**config.mk**
```make
export PLATFORM = asap7
export DESIGN_NAME = conv_window_reader
export DESIGN_NICKNAME = d
export VERILOG_FILES = /design/src/rtl/conv_pkg.sv /design/src/rtl/line_buf_ram.sv /design/src/rtl/conv_window_reader.sv
export SDC_FILE = /design/constraint.sdc
export NUM_CORES = 1
export LEC_CHECK = 0
export BUFFER_PORTS_ARGS = -buffer_cell BUFx2_ASAP7_75t_R
export CAP_MARGIN = 10
export CORE_MARGIN = 1.5
export CORE_UTILIZATION = 30
export CORNER = TC
export DETAILED_ROUTE_END_ITERATION = 10
export GPL_ROUTABILITY_DRIVEN = 0
export PLACE_DENSITY = 0.46
export SLEW_MARGIN = 20
export SYNTH_ARGS = -nofsm -noshare
export SYNTH_HDL_FRONTEND = slang
export SYNTH_SLANG_ARGS = --single-unit
```
**constraint.sdc**
```tcl
# times in ps, capacitances in fF
create_clock -name iCLK -period 585 [get_ports iCLK]
set_input_delay 87.75 -clock iCLK [delete_from_list [all_inputs] [get_ports iCLK]]
set_output_delay 87.75 -clock iCLK [all_outputs]
set_load 2 [all_outputs]
```
**src/rtl/conv_pkg.sv**
```systemverilog
// Shared constants for the 3x3 convolution window path: tap indices, widths, counter sizing.
// No logic; latency n/a.
// Backpressure n/a.
package conv_pkg;

    localparam int NTAPS  = 9;
    localparam int TAP_TL = 0;
    localparam int TAP_TC = 1;
    localparam int TAP_TR = 2;
    localparam int TAP_ML = 3;
    localparam int TAP_MC = 4;
    localparam int TAP_MR = 5;
    localparam int TAP_BL = 6;
    localparam int TAP_BC = 7;
    localparam int TAP_BR = 8;

    localparam int PIX_W    = 16;
    localparam int SUM_GROW = 4;
    localparam int SUM_W    = PIX_W + SUM_GROW;

    function automatic int clog2(input int v);
        int r;
        int x;
        r = 0;
        x = v - 1;
        while (x > 0) begin
            r++;
            x = x >> 1;
        end
        return (r < 1) ? 1 : r;
    endfunction

endpackage

```
**src/rtl/line_buf_ram.sv**
```systemverilog
// One image line of pixels, addressed by column; async read, write on clock edge.
// Latency: read is combinational, write lands next edge (read-before-write at the same address).
// Backpressure: none; writes only when the owner asserts iWE.
module line_buf_ram
    import conv_pkg::*;
#(
    parameter int N = 16,
    parameter int W = 8
) (
    input  logic                  iCLK,
    input  logic                  iWE,
    input  logic [clog2(W)-1:0]   iADDR,
    input  logic [N-1:0]          iWDATA,
    output logic [N-1:0]          oRDATA
);

    logic [N-1:0] mem_q [W];

    assign oRDATA = mem_q[iADDR];

    always_ff @(posedge iCLK) begin
        if (iWE) begin
            mem_q[iADDR] <= iWDATA;
        end
    end

endmodule

```
**src/rtl/conv_window_reader.sv**
```systemverilog
// Raster pixel stream in, 3x3 window out via two line buffers; optional tap sum under WIN_SUM_EN.
// Latency: 1 cycle from the accept of pixel (r>=2, c>=2) to its window.
// Backpressure: oREADY = !oVALID || iREADY; a stalled window freezes all state.
module conv_window_reader
    import conv_pkg::*;
#(
    parameter int N = PIX_W,
    parameter int W = 8,
    parameter int H = 8
) (
    input  logic             iCLK,
    input  logic             iRST,
    input  logic             iVALID,
    input  logic [N-1:0]     idata,
    output logic             oREADY,
    output logic             oVALID,
    input  logic             iREADY,
    output logic [9*N-1:0]   owin,
    output logic             oEOF
`ifdef WIN_SUM_EN
    ,
    output logic [N+SUM_GROW-1:0] osum
`endif
);

    localparam int CW = clog2(W);
    localparam int RW = clog2(H);

    logic [CW-1:0] col_q, col_d;
    logic [RW-1:0] row_q, row_d;
    logic [N-1:0]  win_q [NTAPS];
    logic [N-1:0]  win_d [NTAPS];
    logic          vld_q, vld_d;
    logic          eof_q, eof_d;

    logic          accept;
    logic          qualify;
    logic          last_pix;
    logic [N-1:0]  lb0_rd;
    logic [N-1:0]  lb1_rd;

    assign oREADY   = !vld_q || iREADY;
    assign accept   = iVALID && oREADY;
    assign qualify  = (row_q >= RW'(2)) && (col_q >= CW'(2));
    assign last_pix = (row_q == RW'(H - 1)) && (col_q == CW'(W - 1));

    // LB0 inherits LB1's old pixel while LB1 takes the new one: both shift down a line.
    line_buf_ram #(.N(N), .W(W)) u_lb0 (
        .iCLK   (iCLK),
        .iWE    (accept),
        .iADDR  (col_q),
        .iWDATA (lb1_rd),
        .oRDATA (lb0_rd)
    );

    line_buf_ram #(.N(N), .W(W)) u_lb1 (
        .iCLK   (iCLK),
        .iWE    (accept),
        .iADDR  (col_q),
        .iWDATA (idata),
        .oRDATA (lb1_rd)
    );

    always_comb begin
        col_d = col_q;
        row_d = row_q;
        win_d = win_q;
        vld_d = vld_q;
        eof_d = eof_q;
        if (accept) begin
            if (col_q == CW'(W - 1)) begin
                col_d = '0;
                row_d = (row_q == RW'(H - 1)) ? '0 : row_q + RW'(1);
            end else begin
                col_d = col_q + CW'(1);
            end
            win_d[TAP_TL] = win_q[TAP_TC];
            win_d[TAP_TC] = win_q[TAP_TR];
            win_d[TAP_TR] = lb0_rd;
            win_d[TAP_ML] = win_q[TAP_MC];
            win_d[TAP_MC] = win_q[TAP_MR];
            win_d[TAP_MR] = lb1_rd;
            win_d[TAP_BL] = win_q[TAP_BC];
            win_d[TAP_BC] = win_q[TAP_BR];
            win_d[TAP_BR] = idata;
            vld_d = qualify;
            eof_d = qualify && last_pix;
        end else if (iREADY) begin
            vld_d = 1'b0;
            eof_d = 1'b0;
        end
    end

    always_ff @(posedge iCLK) begin
        if (iRST) begin
            col_q <= '0;
            row_q <= '0;
            win_q <= '{default: '0};
            vld_q <= 1'b0;
            eof_q <= 1'b0;
        end else begin
            col_q <= col_d;
            row_q <= row_d;
            win_q <= win_d;
            vld_q <= vld_d;
            eof_q <= eof_d;
        end
    end

    assign owin   = {win_q[TAP_BR], win_q[TAP_BC], win_q[TAP_BL],
                     win_q[TAP_MR], win_q[TAP_MC], win_q[TAP_ML],
                     win_q[TAP_TR], win_q[TAP_TC], win_q[TAP_TL]};
    assign oVALID = vld_q;
    assign oEOF   = eof_q;

`ifdef WIN_SUM_EN
    localparam int SW = N + SUM_GROW;

    logic [SW-1:0] sum_q, sum_d;

    // Summed from the next-window taps so the sum registers alongside owin.
    always_comb begin
        sum_d = sum_q;
        if (accept) begin
            sum_d = SW'(win_d[TAP_TL]) + SW'(win_d[TAP_TC]) + SW'(win_d[TAP_TR])
                  + SW'(win_d[TAP_ML]) + SW'(win_d[TAP_MC]) + SW'(win_d[TAP_MR])
                  + SW'(win_d[TAP_BL]) + SW'(win_d[TAP_BC]) + SW'(win_d[TAP_BR]);
        end
    end

    always_ff @(posedge iCLK) begin
        if (iRST) begin
            sum_q <= '0;
        end else begin
            sum_q <= sum_d;
        end
    end

    assign osum = sum_q;
`endif

endmodule

```
==> reports/results.ini, run 1 <==
[logic_synthesis]
synthCells = 1990
synth_top_cells_by_count = DFFHQNx1 (411), NAND2x1 (328), INVx1 (280), OA211x2 (240), OA21x2 (185)
yosysMostFrequentCell = DFFHQNx1
yosys-top-cells-area = DFFHQNx1 (47%), NAND2x1 (11%), OA211x2 (11%), OA21x2 (7.3%), AO21x1 (5.3%)
postSynthAreaPerCell_um2 = 0.129
yosysTopAreaCell = DFFHQNx1
synth_area_um2 = 257
ys_seq_elements = 411
seq_area_frac_synth_pct = 46.6
synth_ff_type = DFFHQNx1
yosysTopAreaCellShare_pct = 46.6
yosysWarningCount = 1
ys_types = 28
synthesis.nets = 2010
async_flop_share_pct = 0

[timing]
period_needed_ps = 396
max_slew_margin_pct = 32.8
tightest_slew_ps = 215
max_freq_ghz = 2.53
slew_violations = 0
skew_ps = 10.4
setup_viol_count_final = 0
timing.final.crit_share_pct = 67.6
rsz0062_at_grt = no
finalSetupTns_ps = 0
hold_viol = 0

[floorplanning]
initial_core_util_pct = 30.5
rows = 107
fp.dieW_um = 32.3
core_area_um2 = 844
ios = 167
die-area_um2 = 1040
die_y_um = 32.3

[layout]
antennaDiodeCount = 0
drive_gt1_share_pct = 35.1
n_fill_cell = 3918
fin_nets = 2044
fin_cells = 2307
syn_to_final_growth_pct = 6.98

[clock_network]
ctsHoldBuffers = 0
cts.clk_slew.worst_paths_ps = 17
clock-sinks = 411
numCtsBuffers = 24
cts_root_buffer = BUFx8
cts_tree = done
postCtsSetupRepairBufs = 0
cts_max_level = 1
cts_resized = 0
clockBufferDepth = 3
clkLatencyLatePin_ps = 96

[critical_path]
endpoint_kind = register
arrival_ps = 482
cp.required_ps = 671
worstSetupPathType = reg -> reg
crit_fanout = 48
worstSetupStartpointType = register

[drt]
drc = 0
firstDrtPassIters = 4
drt_iter0_drc = 329
ant_nets = 0
drt_wl_total_um = 6230
wl_per_cell_um = 2.70
vias = 16900
viasPerCell = 7.32

[grt]
grt_overflow = 0
grt.m2_usage_pct = 17.7
grt_pass1_wl_um = 9130
grt_usage_pct = 6.94
use_m3_pct = 13.2
busiest_layer = M2
grt_pass1_vias = 14700
grt_max_degree = 130
grt_util_m4_pct = 1.31

[power]
power_density_nw_per_um2 = 8720
power_leakage_nw = 247
vdd.ir_drop.worst_mv = 2.93

[job]
maxCapViolations = 0

[placed_design]
place_inst = 2264
io_buffers = 166
hpwl_um = 3940

[min_path]
worstHoldPathType = in -> reg

[outcome]
status = completed

## routing by layer
layer  routed length [um]  vias to the layer above
M1                      -                     6572
M2                   2860                     9504
M3                   2780                      704
M4                    385                      116
M5                    206                        0
M6                      0                        0
M7                      0                        -
## worst max-delay path: stages (launching register included)
cell      delay, ps
DFFHQNx3        118
BUFx6f           52
OA211x2          56
OR4x1            76
OA21x2           43
## where the power goes
group,switching (mW),internal (mW),total [mW]
logic,0.270,0.304,0.574
clock network,0.303,0.334,0.637
registers,0.0896,1.10,1.19
total,0.662,1.74,2.40
## layout make-up
type	instances	area, um2	share of cell area, %
Clock buffer	35	9.20	3.35
Clock inverter	6	0.802	0.292
Inverter	281	12.3	4.49
Multi-Input combinational cell	1121	110	40.0
Tap cell	268	7.81	2.84
Timing Repair Buffer	185	14.9	5.43
Sequential cell	411	120	43.6
## registers in the layout (all words and copies together) (netlist names), named ones only
name	cells
col_q	3
oEOF	1
u_lb0.mem_q	128
row_q	3
u_lb1.mem_q	128
oVALID	1
owin	144
## metrics by stage
stage	area (um2)	util [%]	setup WS, ps	power, mW	hold WS, ps
2_1_floorplan	257	-	301	1.71	63.6
3_3_place_gp	264	31.3	182	1.79	64.9
3_5_place_dp	264	31.3	178	1.79	64.8
4_1_cts	274	32.5	205	2.41	6.13
5_1_grt	275	32.6	174	2.47	7.80
6_report	275	32.6	189	2.40	13.3
## placed cells by master, fill, tap and decap left out
cell type	instances
NAND2x2	5
INVx3	4
AO22x2	2
BUFx2	169
DFFHQNx3	2
NAND2x1	328
AOI21x1	1
BUFx24	3
AO21x2	1
AO221x1	1
BUFx16f	22
BUFx4f	3
AND2x2	24
INVx2	1
OR2x2	20
OAI21x1	1
OR4x1	33
OA211x2	240
INVx5	2
BUFx6f	8
BUFx3	9
AO22x1	14
NOR2x1	47
XOR2x2	1
OA21x2	185
AO21x1	156
INVx1	279
AND2x4	6
BUFx8	3
AND3x1	50
NOR2x2	1
DFFHQNx1	409
OR3x1	4
CKINVDCx11	1
XNOR2x2	1
BUFx10	3
## kinds of logic after synthesis
kind of cell | count (synthesis) | share of synthesized area, %
compound gates | 601 | 24.6
simple gates | 518 | 18.1
buf+inv | 458 | 10.6
flops | 411 | 46.6
xor+xnor | 2 | 0.125
## final timing paths
| check | slack (ps) | depth (start not counted) | from | end |
|---|---|---|---|---|
| worst min-delay path | 13 | 2 | iRST | oVALID |
| worst max-delay path | 189 | 4 | register | u_lb0.mem_q[7][6] |
| worst min register to register | 65 | 2 | u_lb1.mem_q[6][10] | u_lb1.mem_q[6][10] |
| worst max register to register | 189 | 4 | register | u_lb0.mem_q[7][6] |
No activity file was read; power rests on OpenSTA's default activity.
==> run 2: changes to the inputs <==
ABC_AREA = 1   (was not set)
clock period = 370 ps   (was 585 ps; I/O delays follow)
==> run 2 against run 1 <==
Against the previous run: fmax rose by 20%; die area up 6.5%; combinational power is 71% higher; area after synthesis grew 7.2%; routed wire length up 11%; sequential power up 57%; critical path depth is 2 higher; worst hold slack better by 1.4 ps; largest cell class is now multi-input combinational cells; critical endpoint is now u_lb0.mem_q[4][11].
==> reports/results.ini, run 2 <==
[logic_synthesis]
synthesis.nets = 2109
yosys-top-cells-area = DFFHQNx1 (44%), AOI21x1 (12%), OA21x2 (12%), NOR2x1 (7.7%), NAND2x1 (4.9%)
yosysTopAreaCell = DFFHQNx1
seq_area_frac_synth_pct = 43.5
yosysTopAreaCellShare_pct = 43.5
synthCells = 2089
ys_seq_elements = 411
ys_types = 29
synth_ff_type = DFFHQNx1
postSynthAreaPerCell_um2 = 0.132
async_flop_share_pct = 0
synth_area_um2 = 275
yosysMostFrequentCell = DFFHQNx1
yosysWarningCount = 1
synth_top_cells_by_count = DFFHQNx1 (411), OA21x2 (321), AOI21x1 (293), NOR2x1 (244), INVx1 (184)

[critical_path]
cp.required_ps = 453
endpoint_kind = register
worstSetupStartpointType = register
worstSetupPathType = reg -> reg
r2r_cells = 6
arrival_ps = 412
crit_fanout = 36

[timing]
finalSetupTns_ps = 0
hold_viol = 0
hold_slack_ps = 14.7
max_slew_margin_pct = 32.8
skew_ps = 12.8
tightest_slew_ps = 215
rsz0062_at_grt = no
slew_violations = 0
max_freq_ghz = 3.03
setup_viol_count_final = 0
period_needed_ps = 330
timing.final.crit_share_pct = 89.1

[layout]
antennaDiodeCount = 0
drive_gt1_share_pct = 30.6
postLayoutCoreUtil_pct = 33.0
fin_nets = 2206
final_cell_mix = DFFHQNx1 (408), OA21x2 (321), AOI21x1 (293)
syn_to_final_growth_pct = 8.72
largest_reg_flops = 144
final_common_cell = DFFHQNx1

[clock_network]
clockBufferDepth = 3
cts_max_level = 1
numCtsBuffers = 24
clkLatencyLatePin_ps = 99
cts_tree = done
postCtsSetupRepairBufs = 0
cts_resized = 0
cts_root_buffer = BUFx8
clock-sinks = 411
cts.clk_slew.worst_paths_ps = 17

[power]
intPower_mw = 2.68
combPwrFrac_pct = 25.4
power_leakage_nw = 258
power_frac_clock_pct = 26.1
power_mw = 3.86
seqPwrFrac_pct = 48.5
swShare_pct = 30.5
vdd.ir_drop.worst_mv = 4.47
switchingPower_mw = 1.18
power_density_nw_per_um2 = 12900

[grt]
grt_max_degree = 126
grt_pass1_vias = 16100
grt_usage_pct = 7.31
grt_pass1_wl_um = 10200
grt_overflow = 0

[drt]
viasPerCell = 7.34
drt_wl_total_um = 6920
m3_length_um = 3170
vias = 18200
drt_iter0_drc = 269
m2_length_um = 3240
dr_wl_m4_um = 402
wl_per_cell_um = 2.79
ant_nets = 0
drc = 0
firstDrtPassIters = 3

[floorplanning]
die_y_um = 33.3
die-area_um2 = 1110
core_area_um2 = 906
ios = 167
rows = 111
fp.dieW_um = 33.3
initial_core_util_pct = 30.4

[min_path]
holdPathStages = 3
worstHoldPathType = in -> reg

[placed_design]
hpwl_um = 4500
io_buffers = 166

[job]
maxCapViolations = 0

[outcome]
status = completed

==> run 2: changes by cell type in the layout (fill, tap and decap cells not counted), sizes merged, moves of 48 or more <==
cell,previous run,this run
OAI21,1,81
AOI21,1,293
INV,286,198
AND3,50,2
OA21,185,321
BUF,220,283
OA211,240,0
NOR2,48,251
NAND2,333,158
==> run 2: area by class of cell <==
type	instances	area, um2
multi-input cells	1312	132
well taps	278	8.11
fillers	4166	607
inverters	193	8.75
clock buffers	39	9.48
clock inverters	5	0.394
flip-flops and latches	411	120
repair buffers	244	20.5
==> run 2: metrics by stage <==
| step | worst slack [ps] | cell area, um2 | std cells |
|---|---|---|---|
| floorplan | 116 | 275 | 2089 |
| global placement | 51.0 | 288 | 2419 |
| detailed placement | 51.1 | 288 | 2419 |
| CTS | 42.5 | 299 | 2482 |
| global route | 23.4 | 299 | 2482 |
| finish | 40.5 | 299 | 2482 |
==> run 2: what timing repair did <==
item,CTS,global route
endpoints found under the setup margin,0,0
hold buffers,19,0
endpoints found under the hold margin,117,0
==> run 2: path summary, 6_finish.rpt <==
kind                           from                 end  slack [ps]
setup / recovery           register  u_lb0.mem_q[4][11]          40
hold / removal             idata[2]   u_lb1.mem_q[7][2]          15
setup reg to reg           register  u_lb0.mem_q[4][11]          40
hold reg to reg   u_lb0.mem_q[0][1]   u_lb0.mem_q[0][1]          62
==> run 2: routing by layer <==
layer / global-route usage (%) / vias to the layer above / part of all wire (%)
M1: - / 6995 / -
M3: 14.1 / 685 / 46
M4: 1.29 / 99 / 5.8
M7: 0 / - / 0
M2: 19.3 / 10400 / 47
M6: 0 / 0 / 0
M5: 0.936 / 0 / 1.6
==> run 2: cell families after synthesis <==
group                     count (synthesis)  share of synthesized area, %
AOI/OAI and AO/OA                       859                          33.3
xor gates and xnor gates                  3                         0.175
buffers and inverters                   366                          8.43
DFF                                     411                          43.5
and+or+nand+nor                         450                          14.6
==> run 2: power groups by stage <==
stage               Sequential (mW)  Combinational [mW]  Clock (mW)
detailed placement             1.92               0.985           0
CTS                            1.88               0.992        1.03
finish                         1.87               0.982        1.01
floorplan                      1.90               0.825           0
global route                   1.89                1.04        1.06
global placement               1.92               0.979           0
==> run 2: worst max-delay path, stage by stage, from the launching register on <==
cell	delay [ps]
DFFHQNx2	65
BUFx3	71
NOR2x1	32
OAI21x1	21
AOI21x1	13
NOR2x1	61
AOI21x1	20
==> run 3: changes to the inputs <==
CORE_UTILIZATION = 60   (was 30)
PLACE_DENSITY = 0.8   (was 0.46)
clock period = 330 ps   (was 370 ps; I/O delays follow)
==> run 3 against run 2 <==
Against the previous run: largest cell class unchanged; via count is 0.86% higher; clock skew fell by 2.5 ps; critical path depth is the same.
==> reports/results.ini, run 3 (synthesis gave the netlist of run 2 again) <==
[layout]
final_common_cell = DFFHQNx1
syn_to_final_growth_pct = 7.30
final_area_um2 = 296
fin_nets = 2210
antennaDiodeCount = 0
postLayoutCoreUtil_pct = 65.6
drive_gt1_share_pct = 30.6
n_fill_cell = 2269
final_cell_mix = DFFHQNx1 (408), OA21x2 (321), AOI21x1 (293)
largest_reg_flops = 144

[placed_design]
place_ws_ps = 22.5
io_buffers = 166
dpl_cell_area_um2 = 285
hpwl_um = 3940

[floorplanning]
rows = 78
initial_core_util_pct = 61.2
ios = 167
die_y_um = 24.4
fp.dieW_um = 24.4
die-area_um2 = 597
core_area_um2 = 450

[critical_path]
worstSetupPathType = reg -> reg
cp.required_ps = 402
crit_fanout = 64
crit_path_end = u_lb0.mem_q[4][3]
r2r_end = u_lb0.mem_q[4][3]
worstSetupStartpointType = register
r2r_setup_slack_ps = 10
endpoint_kind = register
r2r_cells = 6
arrival_ps = 392

[clock_network]
clock-sinks = 411
cts_root_buffer = BUFx8
cts_max_level = 1
cts.clk_slew.worst_paths_ps = 18
cts_resized = 0
postCtsSetupRepairBufs = 0
cts_tree = done
ctsHoldBuffers = 19
clkLatencyLatePin_ps = 95
clockBufferDepth = 3
numCtsBuffers = 22

[drt]
ant_nets = 0
m3_length_um = 2710
viasPerCell = 7.79
m2_length_um = 2270
vias = 18400
drt_iter0_drc = 388
drc = 0
firstDrtPassIters = 4
dr_wl_m4_um = 733
drt_wl_total_um = 5790
wl_per_cell_um = 2.46

[timing]
rsz0062_at_grt = no
slew_violations = 0
setup_ws_ps = 10.4
finalSetupTns_ps = 0
setup_viol_count_final = 0
tightest_slew_ps = 159
timing.final.crit_share_pct = 96.9
max_freq_ghz = 3.13
hold_viol = 0
skew_ps = 10.3
max_slew_margin_pct = 50.3
period_needed_ps = 320

[grt]
grt_overflow = 0
grt_pass1_vias = 16100
grt_pass1_wl_um = 8890
grt_usage_pct = 11.4
grt_max_degree = 76

[power]
power_mw = 4.23
power_leakage_nw = 258
power_density_nw_per_um2 = 14300
vdd.ir_drop.worst_mv = 8.07

[job]
maxCapViolations = 0

[outcome]
status = completed

[min_path]
worstHoldPathType = in -> reg

run 3: cell count changes in the layout (fill, tap and decap cells not counted):
cell / change
BUFx10: -4
BUFx2: +4
BUFx6f: +4
INVx3: -4
BUFx16f: -2
BUFx3: +2
BUFx24: +1
INVx5: -1
run 3: layout make-up:
class | instances | area [um2] | share of cell area (%)
Tap cell | 156 | 4.55 | 1.54
Timing Repair Buffer | 250 | 21.2 | 7.18
Inverter | 193 | 8.75 | 2.96
Clock buffer | 38 | 8.75 | 2.96
Sequential cell | 411 | 120 | 40.6
Multi-Input combinational cell | 1312 | 132 | 44.8
run 3: where the power goes:
| group | total (mW) | switching, mW | internal [mW] |
|---|---|---|---|
| clock network | 1.04 | 0.496 | 0.540 |
| registers | 2.10 | 0.184 | 1.92 |
| logic | 1.09 | 0.597 | 0.495 |
| total | 4.23 | 1.28 | 2.95 |
run 3: worst min-delay path by stage:
stage / start / end / slack [ps] / cells after the start
2_1_floorplan: u_lb0.mem_q[0][0] / u_lb0.mem_q[0][0] / 61 / 3
3_3_place_gp: u_lb0.mem_q[4][4] / u_lb0.mem_q[4][4] / 62 / 3
3_5_place_dp: u_lb0.mem_q[4][5] / u_lb0.mem_q[4][5] / 63 / 3
4_1_cts: iRST / register / 5 / 3
5_1_grt: iRST / col_q[0] / 5 / 3
6_report: iRST / col_q[0] / 7 / 3
run 3: per-stage QoR:
step / hold slack, ps / cells
floorplan: 61.4 / 2089
global placement: 62.3 / 2303
detailed placement: 63.1 / 2303
CTS: 5.07 / 2360
global route: 5.18 / 2360
finish: 7.24 / 2360
run 3: critical path: stages (launching register included):
cell	delay [ps]
DFFHQNx2	72
BUFx24	40
NOR2x1	26
OAI21x1	14
AOI21x1	19
NOR2x1	61
AOI21x1	26
run 3: layer usage:
metal	GRT usage, %	vias to the layer above	part of all wire, %
M5	1.19	2	1.3
M3	22.4	1146	47
M2	29.6	10100	39
M4	2.42	100	13
M7	0	-	0
M6	0	0	0.017
M1	-	6999	-
